===== config.mk =====
export PLATFORM = asap7
export DESIGN_NAME = dual_pwm_driver
export DESIGN_NICKNAME = d
export VERILOG_FILES = /design/src/rtl/dual_pwm_driver.sv
export SDC_FILE = /design/constraint.sdc
export NUM_CORES = 1
export LEC_CHECK = 0
export CAP_MARGIN = 10
export CORE_MARGIN = 1
export CORE_UTILIZATION = 65
export CORNER = TC
export DETAILED_ROUTE_END_ITERATION = 8
export DONT_BUFFER_PORTS = 1
export GPL_ROUTABILITY_DRIVEN = 0
export PLACE_DENSITY = 0.92
export REMOVE_ABC_BUFFERS = 1
export SLEW_MARGIN = 0
export SYNTH_ARGS = -nofsm -noshare
export SYNTH_HDL_FRONTEND = slang
export SYNTH_SLANG_ARGS = --single-unit

===== constraint.sdc =====
# times in ps, capacitances in fF
create_clock -name i_sysclk -period 770 [get_ports i_sysclk]
set_clock_uncertainty 5 [all_clocks]
set_input_delay 38.5 -clock i_sysclk [delete_from_list [all_inputs] [get_ports i_sysclk]]
set_output_delay 38.5 -clock i_sysclk [all_outputs]
set_load 0.5 [all_outputs]

===== src/rtl/dual_pwm_driver.sv =====
// dual_pwm_driver
// Purpose : two-channel PWM generator for the X/Y actuators. Duty commands
//           (6-bit, 1/64 units) are latched only at PWM period boundaries so
//           the outputs never glitch; an optional slew limiter moves each
//           channel by at most one step per period.
// Latency : PWM outputs lag the phase counter and applied duty by one
//           registered cycle; new duty values appear together with
//           o_period_strobe on the cycle after the boundary.
// Backpressure: none; free-running generator gated only by i_enable.
//
// Ports:
//   i_sysclk         system clock, rising edge
//   i_reset          asynchronous, active-high reset; clears all state
//   i_enable         run control; low holds and clears the counters
//   i_slew_en        1 = limit duty change to +/-1 per period (sampled at boundary)
//   i_dc_x, i_dc_y   commanded duty per channel
//   o_pwm_x, o_pwm_y registered PWM outputs
//   o_cur_x, o_cur_y duty currently applied
//   o_period_strobe  one-cycle pulse at each period start

module dual_pwm_driver #(
    parameter int PRESCALE = 16
) (
    input  logic       i_sysclk,
    input  logic       i_reset,
    input  logic       i_enable,
    input  logic       i_slew_en,
    input  logic [5:0] i_dc_x,
    input  logic [5:0] i_dc_y,
    output logic       o_pwm_x,
    output logic       o_pwm_y,
    output logic [5:0] o_cur_x,
    output logic [5:0] o_cur_y,
    output logic       o_period_strobe
);

    // A prescaler of 1 still needs a 1-bit register; it just never leaves 0.
    localparam int PW = (PRESCALE > 1) ? $clog2(PRESCALE) : 1;
    localparam logic [PW-1:0] PRESC_LAST = PW'(PRESCALE - 1);

    logic [PW-1:0] r_presc;
    logic [5:0]    r_phase;
    logic [5:0]    r_cur_x;
    logic [5:0]    r_cur_y;
    logic          r_pwm_x;
    logic          r_pwm_y;
    logic          r_strobe;

    logic          w_tick;
    logic          w_boundary;
    logic [5:0]    w_next_x;
    logic [5:0]    w_next_y;

    // Next applied duty at a boundary: either jump straight to the command,
    // or step one unit toward it and hold once it is reached.
    function automatic logic [5:0] next_duty(
        input logic [5:0] cur,
        input logic [5:0] dc,
        input logic       slew
    );
        logic [5:0] res;
        res = dc;
        if (slew) begin
            if (cur < dc) begin
                res = cur + 6'd1;
            end else if (cur > dc) begin
                res = cur - 6'd1;
            end else begin
                res = cur;
            end
        end
        return res;
    endfunction

    assign w_tick     = (r_presc == PRESC_LAST);
    assign w_boundary = w_tick && (r_phase == 6'd63);
    assign w_next_x   = next_duty(r_cur_x, i_dc_x, i_slew_en);
    assign w_next_y   = next_duty(r_cur_y, i_dc_y, i_slew_en);

    always_ff @(posedge i_sysclk or posedge i_reset) begin
        if (i_reset) begin
            r_presc  <= '0;
            r_phase  <= 6'd0;
            r_cur_x  <= 6'd0;
            r_cur_y  <= 6'd0;
            r_pwm_x  <= 1'b0;
            r_pwm_y  <= 1'b0;
            r_strobe <= 1'b0;
        end else if (!i_enable) begin
            // Idle: counters parked at the start of a period so that a later
            // enable begins a full period; duty tracks the command directly.
            r_presc  <= '0;
            r_phase  <= 6'd0;
            r_cur_x  <= i_dc_x;
            r_cur_y  <= i_dc_y;
            r_pwm_x  <= 1'b0;
            r_pwm_y  <= 1'b0;
            r_strobe <= 1'b0;
        end else begin
            if (w_tick) begin
                r_presc <= '0;
                r_phase <= r_phase + 6'd1;   // wraps 63 -> 0 naturally
            end else begin
                r_presc <= r_presc + PW'(1);
            end

            r_strobe <= w_boundary;

            if (w_boundary) begin
                r_cur_x <= w_next_x;
                r_cur_y <= w_next_y;
            end

            // Compare uses the registered phase/duty, so the output is one
            // cycle behind them; phase 63 never compares true, which caps
            // duty at 63/64.
            r_pwm_x <= (r_phase < r_cur_x);
            r_pwm_y <= (r_phase < r_cur_y);
        end
    end

    assign o_pwm_x         = r_pwm_x;
    assign o_pwm_y         = r_pwm_y;
    assign o_cur_x         = r_cur_x;
    assign o_cur_y         = r_cur_y;
    assign o_period_strobe = r_strobe;

endmodule


Yosys cells after proc, flatten, opt, wreduce, memory -nomap -nowiden
Index checks and enable logic that the tools add are counted.

operators by class
  add/subtract/negate cells = 6
  $mul = 0
  div/mod/pow operators = 0
  order comparisons = 6
  eq/ne operators = 6
  shifts and indexed selects = 0
  multiplexer cells = 17
  bitwise logic cells = 0
  reductions and logical operators = 3

operator list
  operator                                                            count
  6-bit two-way mux                                                   12
  6-bit < comparator                                                  4
  6-bit by 1-bit adder with 6-bit output, second input constant       3
  6-bit > comparator                                                  2
  6-bit by 1-bit subtractor with 6-bit output, second input constant  2
  4-bit two-way mux                                                   2
  4-bit by 2-bit != test with 1-bit output, second input constant     2
  6-bit equality test, second input constant                          1
  4-bit by 1-bit adder with 4-bit output, second input constant       1
  4-bit equality test, second input constant                          1
  2-bit by 1-bit != test with 1-bit output, second input constant     2
  2-bit AND reduction                                                 2
  1-bit two-way mux                                                   3
  1-bit logical AND                                                   1

word-level totals
  bits in registers = 25
  latch bits = 0
  bits in writable memories = 0
  memory bits (read-only) = 0
  input port bits = 16
  output and inout bits = 15
  word-level logic and storage cells = 45
  memories = 0

Longest topological paths before layout
Gate-level depths: netlist (run 1).

  depth in word-level cells = 6
  mapped depth = 11
  depth with buffers taken out = 10

Worst setup path after synthesis (run 1)
OpenSTA, ideal clock, no wires.

  kind = register -> register
  from = reg r_cur_x[0] (netlist: o_cur_x[0])
  to = reg r_cur_x[1] (netlist: o_cur_x[1])
  library setup time = 8.5 ps
  data arrival time = 387.9 ps
  data required time = 756.5 ps
  setup slack = 368.6 ps
  stages on the path, launching flop included = 11
  buffers on the path = 0
  clock period less this slack = 401.4 ps
  path through = DFFASRHQNx1 > OA211x2 > OR4x1 > NAND2x1 > AND2x2 > INVx2 > FAx1 > AND3x1 > AO21x1 > OR2x2 > OA21x2

between the ends
  word-level cells in the longest chain between the ends = 6

ends and longest elaborated chain
  item                                         RTL line  source
  from (decl)                                  43        logic [5:0] r_cur_x;
  from (signal assigned)                       94        r_cur_x <= i_dc_x;
  from (signal assigned)                       110       r_cur_x <= w_next_x;
  6-bit by 1-bit subtractor with 6-bit output  67        res = cur - 6'd1;
  6-bit two-way mux                            66        end else if (cur > dc) begin
  6-bit two-way mux                            64        if (cur < dc) begin
  6-bit two-way mux                            63        if (slew) begin
  6-bit two-way mux                            109       if (w_boundary) begin
  6-bit two-way mux                            89        end else if (!i_enable) begin

Parallel ways exist; a longest one is shown, timed or not. The select of a mux whose other input is x is not followed.
A chain may end at the register's enable or synchronous reset.

Worst setup path after layout (run 1)
Ends and elaborated chain as after synthesis.

==> run summary, run 1 <==
Status: complete, no violations
Max-Cap Viols: 0
CTS buffer count: 3
Wire per inst: 2.03 um
Crit path kind: reg2reg
Worst-Skew Late Latency: 52 ps
Largest net degree at the start of global routing: 26
Fillcell total: 245
HP Start: i_dc_x[4]
GRT overflow: 0
Crit. End Element: register
DRT iter0 DRCs: 82
Fin Setup TNS: 0 ps
Final min period: 429 ps
Clock Tree Root: BUFx2
Maximum vdd drop: 0.000920 V
Share of cells above drive strength 1: 0.302
Area Overhead vs Synth: 5.34%
DRC: 0
Top Ports: 31
Antenna-violating nets left: 0
Rel. slew slack: 0.301
Fmax achieved: 2330 MHz
Final hold viol count: 0
Die width: 9.01 um
CP Max Fanout: 8
DR pass1 iterations: 4
Period utilization: 0.558
Clk sinks: 25
Register area share after synthesis: 0.297
I/O Buffers: 0
Crit path DAT: 478 ps
Die H: 9.01 um
Cells after synthesis: 245
Post-DP HPWL: 465 um
Core Footprint: 47.0 sq um
Total GRT Usage: 0.0991
First-pass GRT wire length: 1010 um
Cell area power density: 3520 nW/um^2
Post-Place Cells: 306
DIE AREA: 81.2 sq um
Via count: 2413
Number of distinct library cells after synthesis: 38
Most frequent cells in the layout: DFFASRHQNx1, TIEHIx1, OR3x1
Number of global-route vias before repair: 2160
Total Wirelength: 632 um
CTS max path bufs: 2
RSZ-0062 raised after global routing: false
Synthesized area: 31.9 sq um
Critical path data required time: 818 ps
Slew Limit Fails: 0
CTS tree: built
Synth warn: 1
Mean Syn Cell Area: 0.130 sq um
Fin cells: 312
Worst-path clk slew: 48 ps
Reg-to-reg startpoint: o_cur_x[0]
Via density: 7.73
Hold/Removal Path Class: in2reg
Critical path launch point: o_cur_x[0]
Initial core utilization: 0.679
Pleak: 0.0213 uW
H-tree levels: 1
Worst slew pin tran: 224 ps
Post-CTS Setup Inserts: 0
Seq cells post-synth: 25
Nets: 281
CTS resizes: 0
Antenna cell count: 0
CP startpoint kind: register
Final setup viols: 0
FP Rows: 25
==> synthesized netlist by cell type <==
cell type    number  area [sq um]
FAx1              2         0.408
BUFx2             8         0.583
MAJx2             2         0.262
AND2x2           11         0.962
NOR2x1            7         0.612
DFFASRHQNx1      25          9.48
OR5x1             4         0.467
OA211x2          17          1.98
NOR3x1            1         0.160
OR4x1             3         0.306
AND3x1           15          1.31
INVx2             2         0.117
AO221x1           3         0.437
TIEHIx1           1        0.0437
AOI21x1           5         0.583
OA21x2           15          1.53
XNOR2x1           1         0.175
BUFx3             1        0.0875
AND5x1            4         0.467
INVx1            21         0.919
OAI21x1           5         0.583
AO21x2            1         0.102
XOR2x2            5         0.802
NAND2x1          19          1.66
AO21x1            9         0.787
XNOR2x2           4         0.642
AO22x1            2         0.262
OA31x2            3         0.656
AND5x2            1         0.292
XOR2x1            1         0.175
AOI22x1           3         0.437
OA22x2            3         0.437
BUFx6f            4         0.583
NAND3x1           2         0.321
AO221x2           1         0.160
OR2x2             8         0.700
AOI211x1          2         0.350
OR3x1            24          2.10
==> cell families (layout without fill, tap and decap cells) <==
family                   Yosys count  count (layout)  share of synthesized area
AND/OR/NAND/NOR                   99              99                      0.293
AO/OA/AOI/OAI                     69              69                      0.260
buffers and inverters             36              29                     0.0717
flip-flops                        25              25                      0.297
XOR/XNOR                          11              11                     0.0561
adder cells (fa/ha/maj)            4               4                     0.0210
other                              1              25                    0.00137
==> what timing repair did <==
item,CTS,global route
hold endpoints to repair,14,0
setup endpoints to repair,0,0
hold buffers,2,0
==> worst max-delay path, cell delays in order, from the launching register on <==
cell and delay, ps:
DFFASRHQNx1 97, OA211x2 58, OR4x1 40, NAND2x1 31, AND2x2 32, INVx2 13, FAx1 69, AND3x1 25
AO21x1 21, OR2x2 23, OA21x2 17
==> through the flow <==
step / hold slack, ps / total power, uW / setup WS [ps] / cell area, sq um / util
after global placement: 37.2 / 99.8 / 358 / 33.2 / 0.706
after detailed placement: 37.0 / 101 / 347 / 33.2 / 0.706
after CTS: 1.34 / 118 / 344 / 33.7 / 0.716
after floorplan: 35.1 / 94.5 / 368 / 31.7 / -
after global routing: 1.23 / 123 / 331 / 33.7 / 0.716
final: 1.53 / 119 / 341 / 33.7 / 0.716
==> cell type report <==
type | count | area, sq um | share of cell area
Clock inverter | 1 | 0.0875 | 0.00260
Timing Repair Buffer | 2 | 0.146 | 0.00433
Clock buffer | 3 | 0.219 | 0.00650
Multi-Input combinational cell | 183 | 20.1 | 0.598
Tap cell | 50 | 1.46 | 0.0433
Sequential cell | 25 | 9.48 | 0.282
Inverter | 23 | 1.04 | 0.0308
Tie cell | 25 | 1.09 | 0.0325
==> per-layer routing <==
metal  global-route usage  vias to the layer above  wire, um
M1                      -                      882         -
M2                  0.215                     1294       194
M3                  0.207                      209       320
M4                 0.0281                       28        90
M5                 0.0322                        0        26
M6                      0                        0         0
M7                      0                        -         0
==> flip-flops by register name, summed over array words and instances, names as in the netlist <==
| signal | flops |
|---|---|
| o_pwm_x | 1 |
| r_phase | 6 |
| o_cur_y | 6 |
| r_presc | 4 |
| o_period_strobe | 1 |
| o_pwm_y | 1 |
| o_cur_x | 6 |
==> final timing paths <==
kind / slack, ps / cells past startpoint / end
max in group asynchronous: 709 / 1 / r_phase[2]
min in group asynchronous: 14 / 1 / o_cur_y[4]
max reg2reg: 341 / 10 / o_cur_x[1]
min: 2 / 3 / o_cur_x[4]
min reg2reg: 66 / 2 / r_presc[2]
max: 341 / 10 / o_cur_x[1]
==> power by group <==
group,switching (uW),leakage [uW],internal [uW]
logic,29.6,0.0169,28.1
registers,9.84,0.00417,33.4
clock network,12.8,0.000307,4.74
Note: power is estimated with default switching activity, not from simulation.
==> run 2: changes to the inputs <==
--- a/config.mk
+++ b/config.mk
@@ -5,14 +5,15 @@
 export SDC_FILE = /design/constraint.sdc
 export NUM_CORES = 1
 export LEC_CHECK = 0
+export ABC_AREA = 1
 export CAP_MARGIN = 10
 export CORE_MARGIN = 1
-export CORE_UTILIZATION = 65
+export CORE_UTILIZATION = 64
 export CORNER = TC
 export DETAILED_ROUTE_END_ITERATION = 8
 export DONT_BUFFER_PORTS = 1
 export GPL_ROUTABILITY_DRIVEN = 0
-export PLACE_DENSITY = 0.92
+export PLACE_DENSITY = 0.9
 export REMOVE_ABC_BUFFERS = 1
 export SLEW_MARGIN = 0
 export SYNTH_ARGS = -nofsm -noshare
==> constraint.sdc (replaced) <==
# times in ps, capacitances in fF
create_clock -name i_sysclk -period 415 [get_ports i_sysclk]
set_clock_uncertainty 5 [all_clocks]
set_input_delay 20.75 -clock i_sysclk [delete_from_list [all_inputs] [get_ports i_sysclk]]
set_output_delay 20.75 -clock i_sysclk [all_outputs]
set_load 0.5 [all_outputs]
==> run 2 against run 1 <==
  * Worst hold slack worse by 0.057 ps
  * Core utilization is 2.2 points higher
  * Worst setup slack worse by 330 ps
  * Power grew to 2.7 times the previous value
  * First-iteration DRC count is 38% lower
  * Combinational power grew to 3.6 times the previous value
  * Fmax is 6.8% higher
  * Synthesized cell count is 31% higher
  * Non-clock buffer count is 34 higher
  * Critical path type unchanged
  * Critical endpoint is now o_cur_y[4]
==> run summary, run 2 <==
Status: complete, no violations
FF-to-FF path depth: 12 (+2)
Post-DP HPWL: 579 um (+25%)
Max-Cap Viols: 0 (unchanged)
Max incr delay on CP: 97 ps (about the same)
First-pass GRT wire length: 1210 um (+20%)
Top Ports: 31 (unchanged)
Post-route cell area: 43.7 sq um (+30%)
Total Wirelength: 735 um (+16%)
Final hold viol count: 0 (unchanged)
CP Cell Sequence: XNOR2x1 -> NOR2x2 -> AOI21x1 -> INVx4 -> NOR2x2 -> FAx1 -> NAND3x1 -> OAI21x1 -> NAND2x1 -> AOI21x1 -> OAI21x1 -> BUFx2
DRC: 0 (unchanged)
Hold EP: o_cur_x[5]
Fin cells: 427 (+37%)
Period utilization: 0.969 (+0.411)
DR pass1 iterations: 4 (unchanged)
Most frequent cells in the layout: INVx1, NAND2x1, BUFx2
Fmax achieved: 2490 MHz (+6.8%)
Mean Syn Cell Area: 0.124 sq um (-5.2%)
Clock Tree Root: BUFx2
Nets: 390 (+39%)
Crit path DAT: 437 ps (-40 ps)
CP startpoint kind: register
Clock power frac: 0.101 (-0.047)
Crit path max-delay family: flip-flops
Share of cells above drive strength 1: 0.299 (-0.00234)
M3 track demand over resource: 0.219 (+0.0122)
Number of global-route vias before repair: 2668 (+24%)
M2 Use GR: 0.191 (-0.0241)
Die width: 9.87 um (+9.6%)
Initial core utilization: 0.670 (-0.00920)
Reg2Reg Setup Slack: 13 ps (-328 ps)
Grt peak-use layer: M3
R2R Path End: o_cur_y[4]
Antenna cell count: 0 (unchanged)
Post-Place Cells: 394 (+29%)
Synth warn: 1 (unchanged)
CTS tree: built
Top cells by count, synth: INVx1, NAND2x1, DFFASRHQNx1, OAI21x1, AO21x1
Async S/R FF share, synth: 1.00 (unchanged)
FP Rows: 28 (+12%)
Area Overhead vs Synth: 10.1%
Sequential Power Share: 0.241 (-0.124)
Dominant cells by area after synthesis: DFFASRHQNx1, NAND2x1, OAI21x1
Slew Limit Fails: 0 (unchanged)
P_sw: 157 uW (+200%)
Post-DP Area: 41.3 sq um (+24%)
Yosys top cell by area: DFFASRHQNx1
Final setup viols: 0 (unchanged)
Clk sinks: 25 (unchanged)
CP Depth: 12 (+2)
Worst slew pin tran: 216 ps (-8.00 ps)
Register area share after synthesis: 0.239 (-0.0578)
Total GRT Usage: 0.0944 (-0.00471)
CTS buffer count: 3 (unchanged)
Crit-path slowest cell: DFFASRHQNx1
Worst-Skew Late Latency: 54 ps (about the same)
H-tree levels: 1 (unchanged)
Top FF cell, synth: DFFASRHQNx1
Rel. slew slack: 0.326 (+0.0250)
Crit. End Element: register
Comb pwr share: 0.658 (+0.171)
GRT overflow: 0 (unchanged)
Final min period: 402 ps (-27.3 ps)
Crit path kind: reg2reg
Cell area power density: 7270 nW/um^2 (+110%)
CTS max path bufs: 2 (unchanged)
I/O Buffers: 0 (unchanged)
RSZ-0062 raised after global routing: false
M4 GRT Util: 0.0215 (-0.00663)
Post-layout util: 0.738 (+0.0223)
Pleak: 0.0293 uW (+37%)
Largest net degree at the start of global routing: 26 (unchanged)
Antenna-violating nets left: 0 (unchanged)
Via count: 2863 (+19%)
Worst Hold Depth: 4 (+1)
Worst-path clk slew: 48 ps (about the same)
Via density: 6.70 (-13%)
Synthesized area: 39.7 sq um (+24%)
Seq cells post-synth: 25 (unchanged)
DIE AREA: 97.5 sq um (+20%)
Wire per inst: 1.72 um (-15%)
Post-CTS Setup Inserts: 0 (unchanged)
Number of distinct library cells after synthesis: 41 (+7.9%)
Post-synth top area share: 0.239 (-0.0578)
Die H: 9.87 um (+9.6%)
Cells after synthesis: 321 (+31%)
Maximum vdd drop: 0.00198 V (+110%)
Pint: 161 uW (+140%)
Fin Setup TNS: 0 ps (unchanged)
Switch share: 0.493 (+0.0518)
Reg-to-reg startpoint: o_cur_y[5]
Core Footprint: 59.2 sq um (+26%)
Hold/Removal Path Class: in2reg
Critical path data required time: 450 ps (-368 ps)
CP Max Fanout: 7 (-1)
Buf/Inv on CP: 2 (+1)
DRT iter0 DRCs: 51 (-38%)
HP Start: i_dc_x[0]
[run 2: power by group through the flow]
| stage | Clock (uW) | Combinational [uW] | Sequential, uW |
|---|---|---|---|
| 6_report | 32.0 | 209 | 76.5 |
| 3_5_place_dp | 0 | 202 | 78.4 |
| 5_1_grt | 33.5 | 218 | 77.3 |
| 3_3_place_gp | 0 | 199 | 78.0 |
| 4_1_cts | 32.1 | 208 | 76.4 |
| 2_1_floorplan | 0 | 177 | 80.7 |
[run 2: routing by layer]
layer / up-vias / routed length (um)
M2: 1558 / 223
M7: - / 0
M3: 176 / 408
M5: 2 / 19
M6: 0 / 0
M4: 28 / 83
M1: 1099 / -
[run 2: worst reg2reg max path, delay by kind of cell, from the launching register on]
| family | cells | stage delay (ps) |
|---|---|---|
| buffers and inverters | 2 | 39 |
| adder cells (fa/ha/maj) | 1 | 32 |
| AND/OR/NAND/NOR | 4 | 94 |
| flip-flops | 1 | 97 |
| XOR/XNOR | 1 | 41 |
| AO/OA/AOI/OAI | 4 | 83 |
[run 2: worst max-delay path by stage]
stage / startpoint / to / slack (ps)
5_1_grt: o_cur_y[5] / o_cur_y[4] / 1
4_1_cts: o_cur_y[5] / o_cur_y[4] / 16
3_3_place_gp: o_cur_x[4] / o_cur_x[4] / 39
2_1_floorplan: o_cur_y[2] / o_cur_y[4] / 44
3_5_place_dp: o_cur_x[4] / o_cur_x[4] / 31
6_report: o_cur_y[5] / o_cur_y[4] / 13
[run 2: area by class of cell]
type                    count  area, sq um
flip-flops and latches     25         9.48
clock inverters             1       0.0875
repair buffers             36         2.73
inverters                  50         2.48
fillers                   320         15.5
clock buffers               3        0.219
multi-input cells         231         26.0
well taps                  56         1.63
tie cells                  25         1.09
[run 2: logic make-up (layout without fill, tap and decap cells)]
kind of cell    count (synthesis)  count (layout)  share of synthesized area
flops                          25              25                      0.239
fa+ha+maj                       4               4                     0.0169
xor+xnor                       23              23                     0.0952
other cells                     1              25                    0.00110
buf+inv                        64              90                      0.105
simple gates                  114             114                      0.291
compound gates                 90              90                      0.251
[run 2: per-stage QoR]
stage / total power [uW] / hold slack (ps) / setup slack, ps
floorplan: 258 / 18.1 / 44.1
global placement: 277 / 19.3 / 39.4
detailed placement: 280 / 19.2 / 30.9
CTS: 317 / 0.963 / 15.8
global route: 329 / 1.26 / 0.962
finish: 318 / 1.47 / 12.8
[run 2: timing repair]
| item | 4_1_cts | 5_1_grt |
|---|---|---|
| hold endpoints to repair | 48 | 1 |
| setup endpoints to repair | 0 | 0 |
| resized for setup | 0 | 0 |
| hold buffers | 28 | 1 |
==> run 3: changes to the inputs <==
--- a/config.mk
+++ b/config.mk
@@ -8,12 +8,12 @@
 export ABC_AREA = 1
 export CAP_MARGIN = 10
 export CORE_MARGIN = 1
-export CORE_UTILIZATION = 64
+export CORE_UTILIZATION = 58
 export CORNER = TC
 export DETAILED_ROUTE_END_ITERATION = 8
 export DONT_BUFFER_PORTS = 1
 export GPL_ROUTABILITY_DRIVEN = 0
-export PLACE_DENSITY = 0.9
+export PLACE_DENSITY = 0.87
 export REMOVE_ABC_BUFFERS = 1
 export SLEW_MARGIN = 0
 export SYNTH_ARGS = -nofsm -noshare
==> constraint.sdc (replaced) <==
# times in ps, capacitances in fF
create_clock -name i_sysclk -period 320 [get_ports i_sysclk]
set_clock_uncertainty 5 [all_clocks]
set_input_delay 16 -clock i_sysclk [delete_from_list [all_inputs] [get_ports i_sysclk]]
set_output_delay 16 -clock i_sysclk [all_outputs]
set_load 0.5 [all_outputs]
==> run 3 against run 2 <==
  * The run now ends with setup timing unresolved
  * Core utilization decreased by 0.065 points
  * Fmax grew 15%
  * Worst hold slack got worse by 0.12 ps
  * Die area increased by 8.2%
  * Critical path depth down 1
  * Critical endpoint unchanged
  * Largest power group unchanged
  * First-iteration DRC count fell by 61%
  * Critical path type unchanged
  * Worst setup slack lost 43 ps
==> run summary, run 3 (synthesis results as in run 2) <==
Status: complete, but fails checks
Failing checks: setup timing
CTS tree: built
CP Cell Sequence: XNOR2x1 -> NOR2x2 -> AOI21x1 -> INVx4 -> NOR2x2 -> FAx1 -> NAND3x1 -> OAI21x1 -> OR2x2 -> AOI21x1 -> OAI21x1
CTS max path bufs: 2 (unchanged)
Crit-path slowest cell: DFFASRHQNx1
DIE AREA: 105 sq um (+8.2%)
Die width: 10.3 um (+4.0%)
Max-Cap Viols: 0 (unchanged)
Final min period: 351 ps (-51.6 ps)
Post-DP HPWL: 659 um (+14%)
Period utilization: 1.10 (+0.126)
Worst slew pin tran: 222 ps (+6.57 ps)
Hold EP: o_cur_y[0]
Reg-to-reg startpoint: o_cur_y[5]
Post-layout util: 0.737 (about the same)
Core Footprint: 66.5 sq um (+12%)
DRT iter0 DRCs: 20 (-61%)
Antenna-violating nets left: 0 (unchanged)
M4 wire length: 96 um (+16%)
M2 wire length: 265 um (+19%)
Most common cell after layout, fill and taps aside: BUFx3
Initial core utilization: 0.597 (-0.0735)
Worst-Skew Late Latency: 52 ps (-2 ps)
Rel. slew slack: 0.306 (-0.0205)
Share of cells above drive strength 1: 0.399 (+0.0999)
Dpl ws: -28.7 ps (-59.6 ps)
FP Rows: 30 (+7.1%)
Slew Limit Fails: 0 (unchanged)
Largest net degree at the start of global routing: 26 (unchanged)
Fmax achieved: 2850 MHz (+15%)
Fillcell total: 337 (+5.3%)
Nets: 445 (+14%)
Crit path DAT: 381 ps (-56 ps)
Top Ports: 31 (unchanged)
Critical path data required time: 351 ps (-99 ps)
HP Start: i_slew_en
Reg2Reg Setup Slack: -31 ps (-43 ps)
Clock Tree Root: BUFx2
Clk sinks: 25 (unchanged)
Cell area power density: 9710 nW/um^2 (+34%)
FF-to-FF path depth: 11 (-1)
Setup WS post-layout: -30.5 ps (-43.4 ps)
GRT overflow: 0 (unchanged)
Worst Hold Depth: 4 (unchanged)
Final hold viol count: 0 (unchanged)
Total Wirelength: 846 um (+15%)
Crit. End Element: register
I/O Buffers: 0 (unchanged)
Die H: 10.3 um (+4.0%)
Worst-path clk slew: 47 ps (-2 ps)
Pleak: 0.0371 uW (+27%)
Wire per inst: 1.74 um (+1.1%)
First-pass GRT wire length: 1370 um (+13%)
Crit path kind: reg2reg
Maximum vdd drop: 0.00232 V (+17%)
CP Max Fanout: 5 (-2)
Number of global-route vias before repair: 3027 (+13%)
CTS buffer count: 3 (unchanged)
Area Overhead vs Synth: 23.6%
Via count: 3148 (+10%)
RSZ-0062 raised after global routing: true
CP startpoint kind: register
Antenna cell count: 0 (unchanged)
Most frequent cells in the layout: BUFx3, INVx1, NAND2x1
R2R Path End: o_cur_y[4]
Total GRT Usage: 0.0973 (+0.00289)
Via density: 6.48 (-3.4%)
DR WL M3: 463 um (+13%)
DRC: 0 (unchanged)
Max incr delay on CP: 88 ps (-9 ps)
Final setup viols: 9 (+9)
H-tree levels: 1 (unchanged)
Hold/Removal Path Class: in2reg
DR pass1 iterations: 3 (-1)
-- run 3: worst max path at each step --
stage,start,end,slack [ps],cells past startpoint
finish,o_cur_y[5],o_cur_y[4],-31,11
global route,o_cur_y[4],o_cur_y[5],-41,13
CTS,o_cur_y[5],o_cur_y[4],-28,11
detailed placement,o_cur_x[5],o_cur_x[1],-29,9
global placement,o_cur_x[5],o_cur_x[1],-19,9
floorplan,o_cur_y[2],o_cur_y[4],-51,12
-- run 3: area by class of cell --
type | count | area [sq um] | area share
repair buffers | 91 | 7.80 | 0.159
inverters | 50 | 2.51 | 0.0512
tie cells | 25 | 1.09 | 0.0223
clock inverters | 1 | 0.0875 | 0.00178
multi-input cells | 231 | 26.1 | 0.532
flip-flops and latches | 25 | 9.48 | 0.193
well taps | 60 | 1.75 | 0.0357
clock buffers | 3 | 0.219 | 0.00446
-- run 3: power breakdown --
group	leakage, uW	total [uW]	internal [uW]	switching, uW
clock network	0.000307	42.2	11.4	30.8
registers	0.00401	89.0	77.9	11.1
logic	0.0328	345	167	178
-- run 3: stage by stage --
| stage | cell area (sq um) | TNS (ps) | hold slack [ps] | total power [uW] | cells |
|---|---|---|---|---|---|
| final | 49.0 | -182 | 1.35 | 476 | 486 |
| after global routing | 49.0 | -281 | 2.41 | 492 | 486 |
| after CTS | 48.5 | -182 | 0.149 | 468 | 481 |
| after detailed placement | 45.3 | -211 | 14.8 | 412 | 440 |
| after global placement | 45.3 | -136 | 14.2 | 406 | 440 |
| after floorplan | 39.0 | -357 | 13.3 | 334 | 331 |
-- run 3: critical path, delay by kind of cell, from the launching register on --
kind	cells	cell delay [ps]
DFF	1	88
and+or+nand+nor	4	78
AOI/OAI and AO/OA	4	70
adders and majority gates	1	37
xor gates and xnor gates	1	35
buffers and inverters	1	18
-- run 3: repair_timing --
action                     4_1_cts  5_1_grt
resized for setup                2        2
pin swaps                       17       10
hold buffers                    31        0
setup endpoints to repair       10       11
hold endpoints to repair        48        0
cloned                           0        0
setup buffers                    6        5
-- run 3: layer usage --
| metal | track usage | share of wire |
|---|---|---|
| M7 | 0 | 0 |
| M5 | 0.0187 | 0.025 |
| M4 | 0.0206 | 0.11 |
| M6 | 0 | 0 |
| M2 | 0.205 | 0.31 |
| M3 | 0.223 | 0.55 |
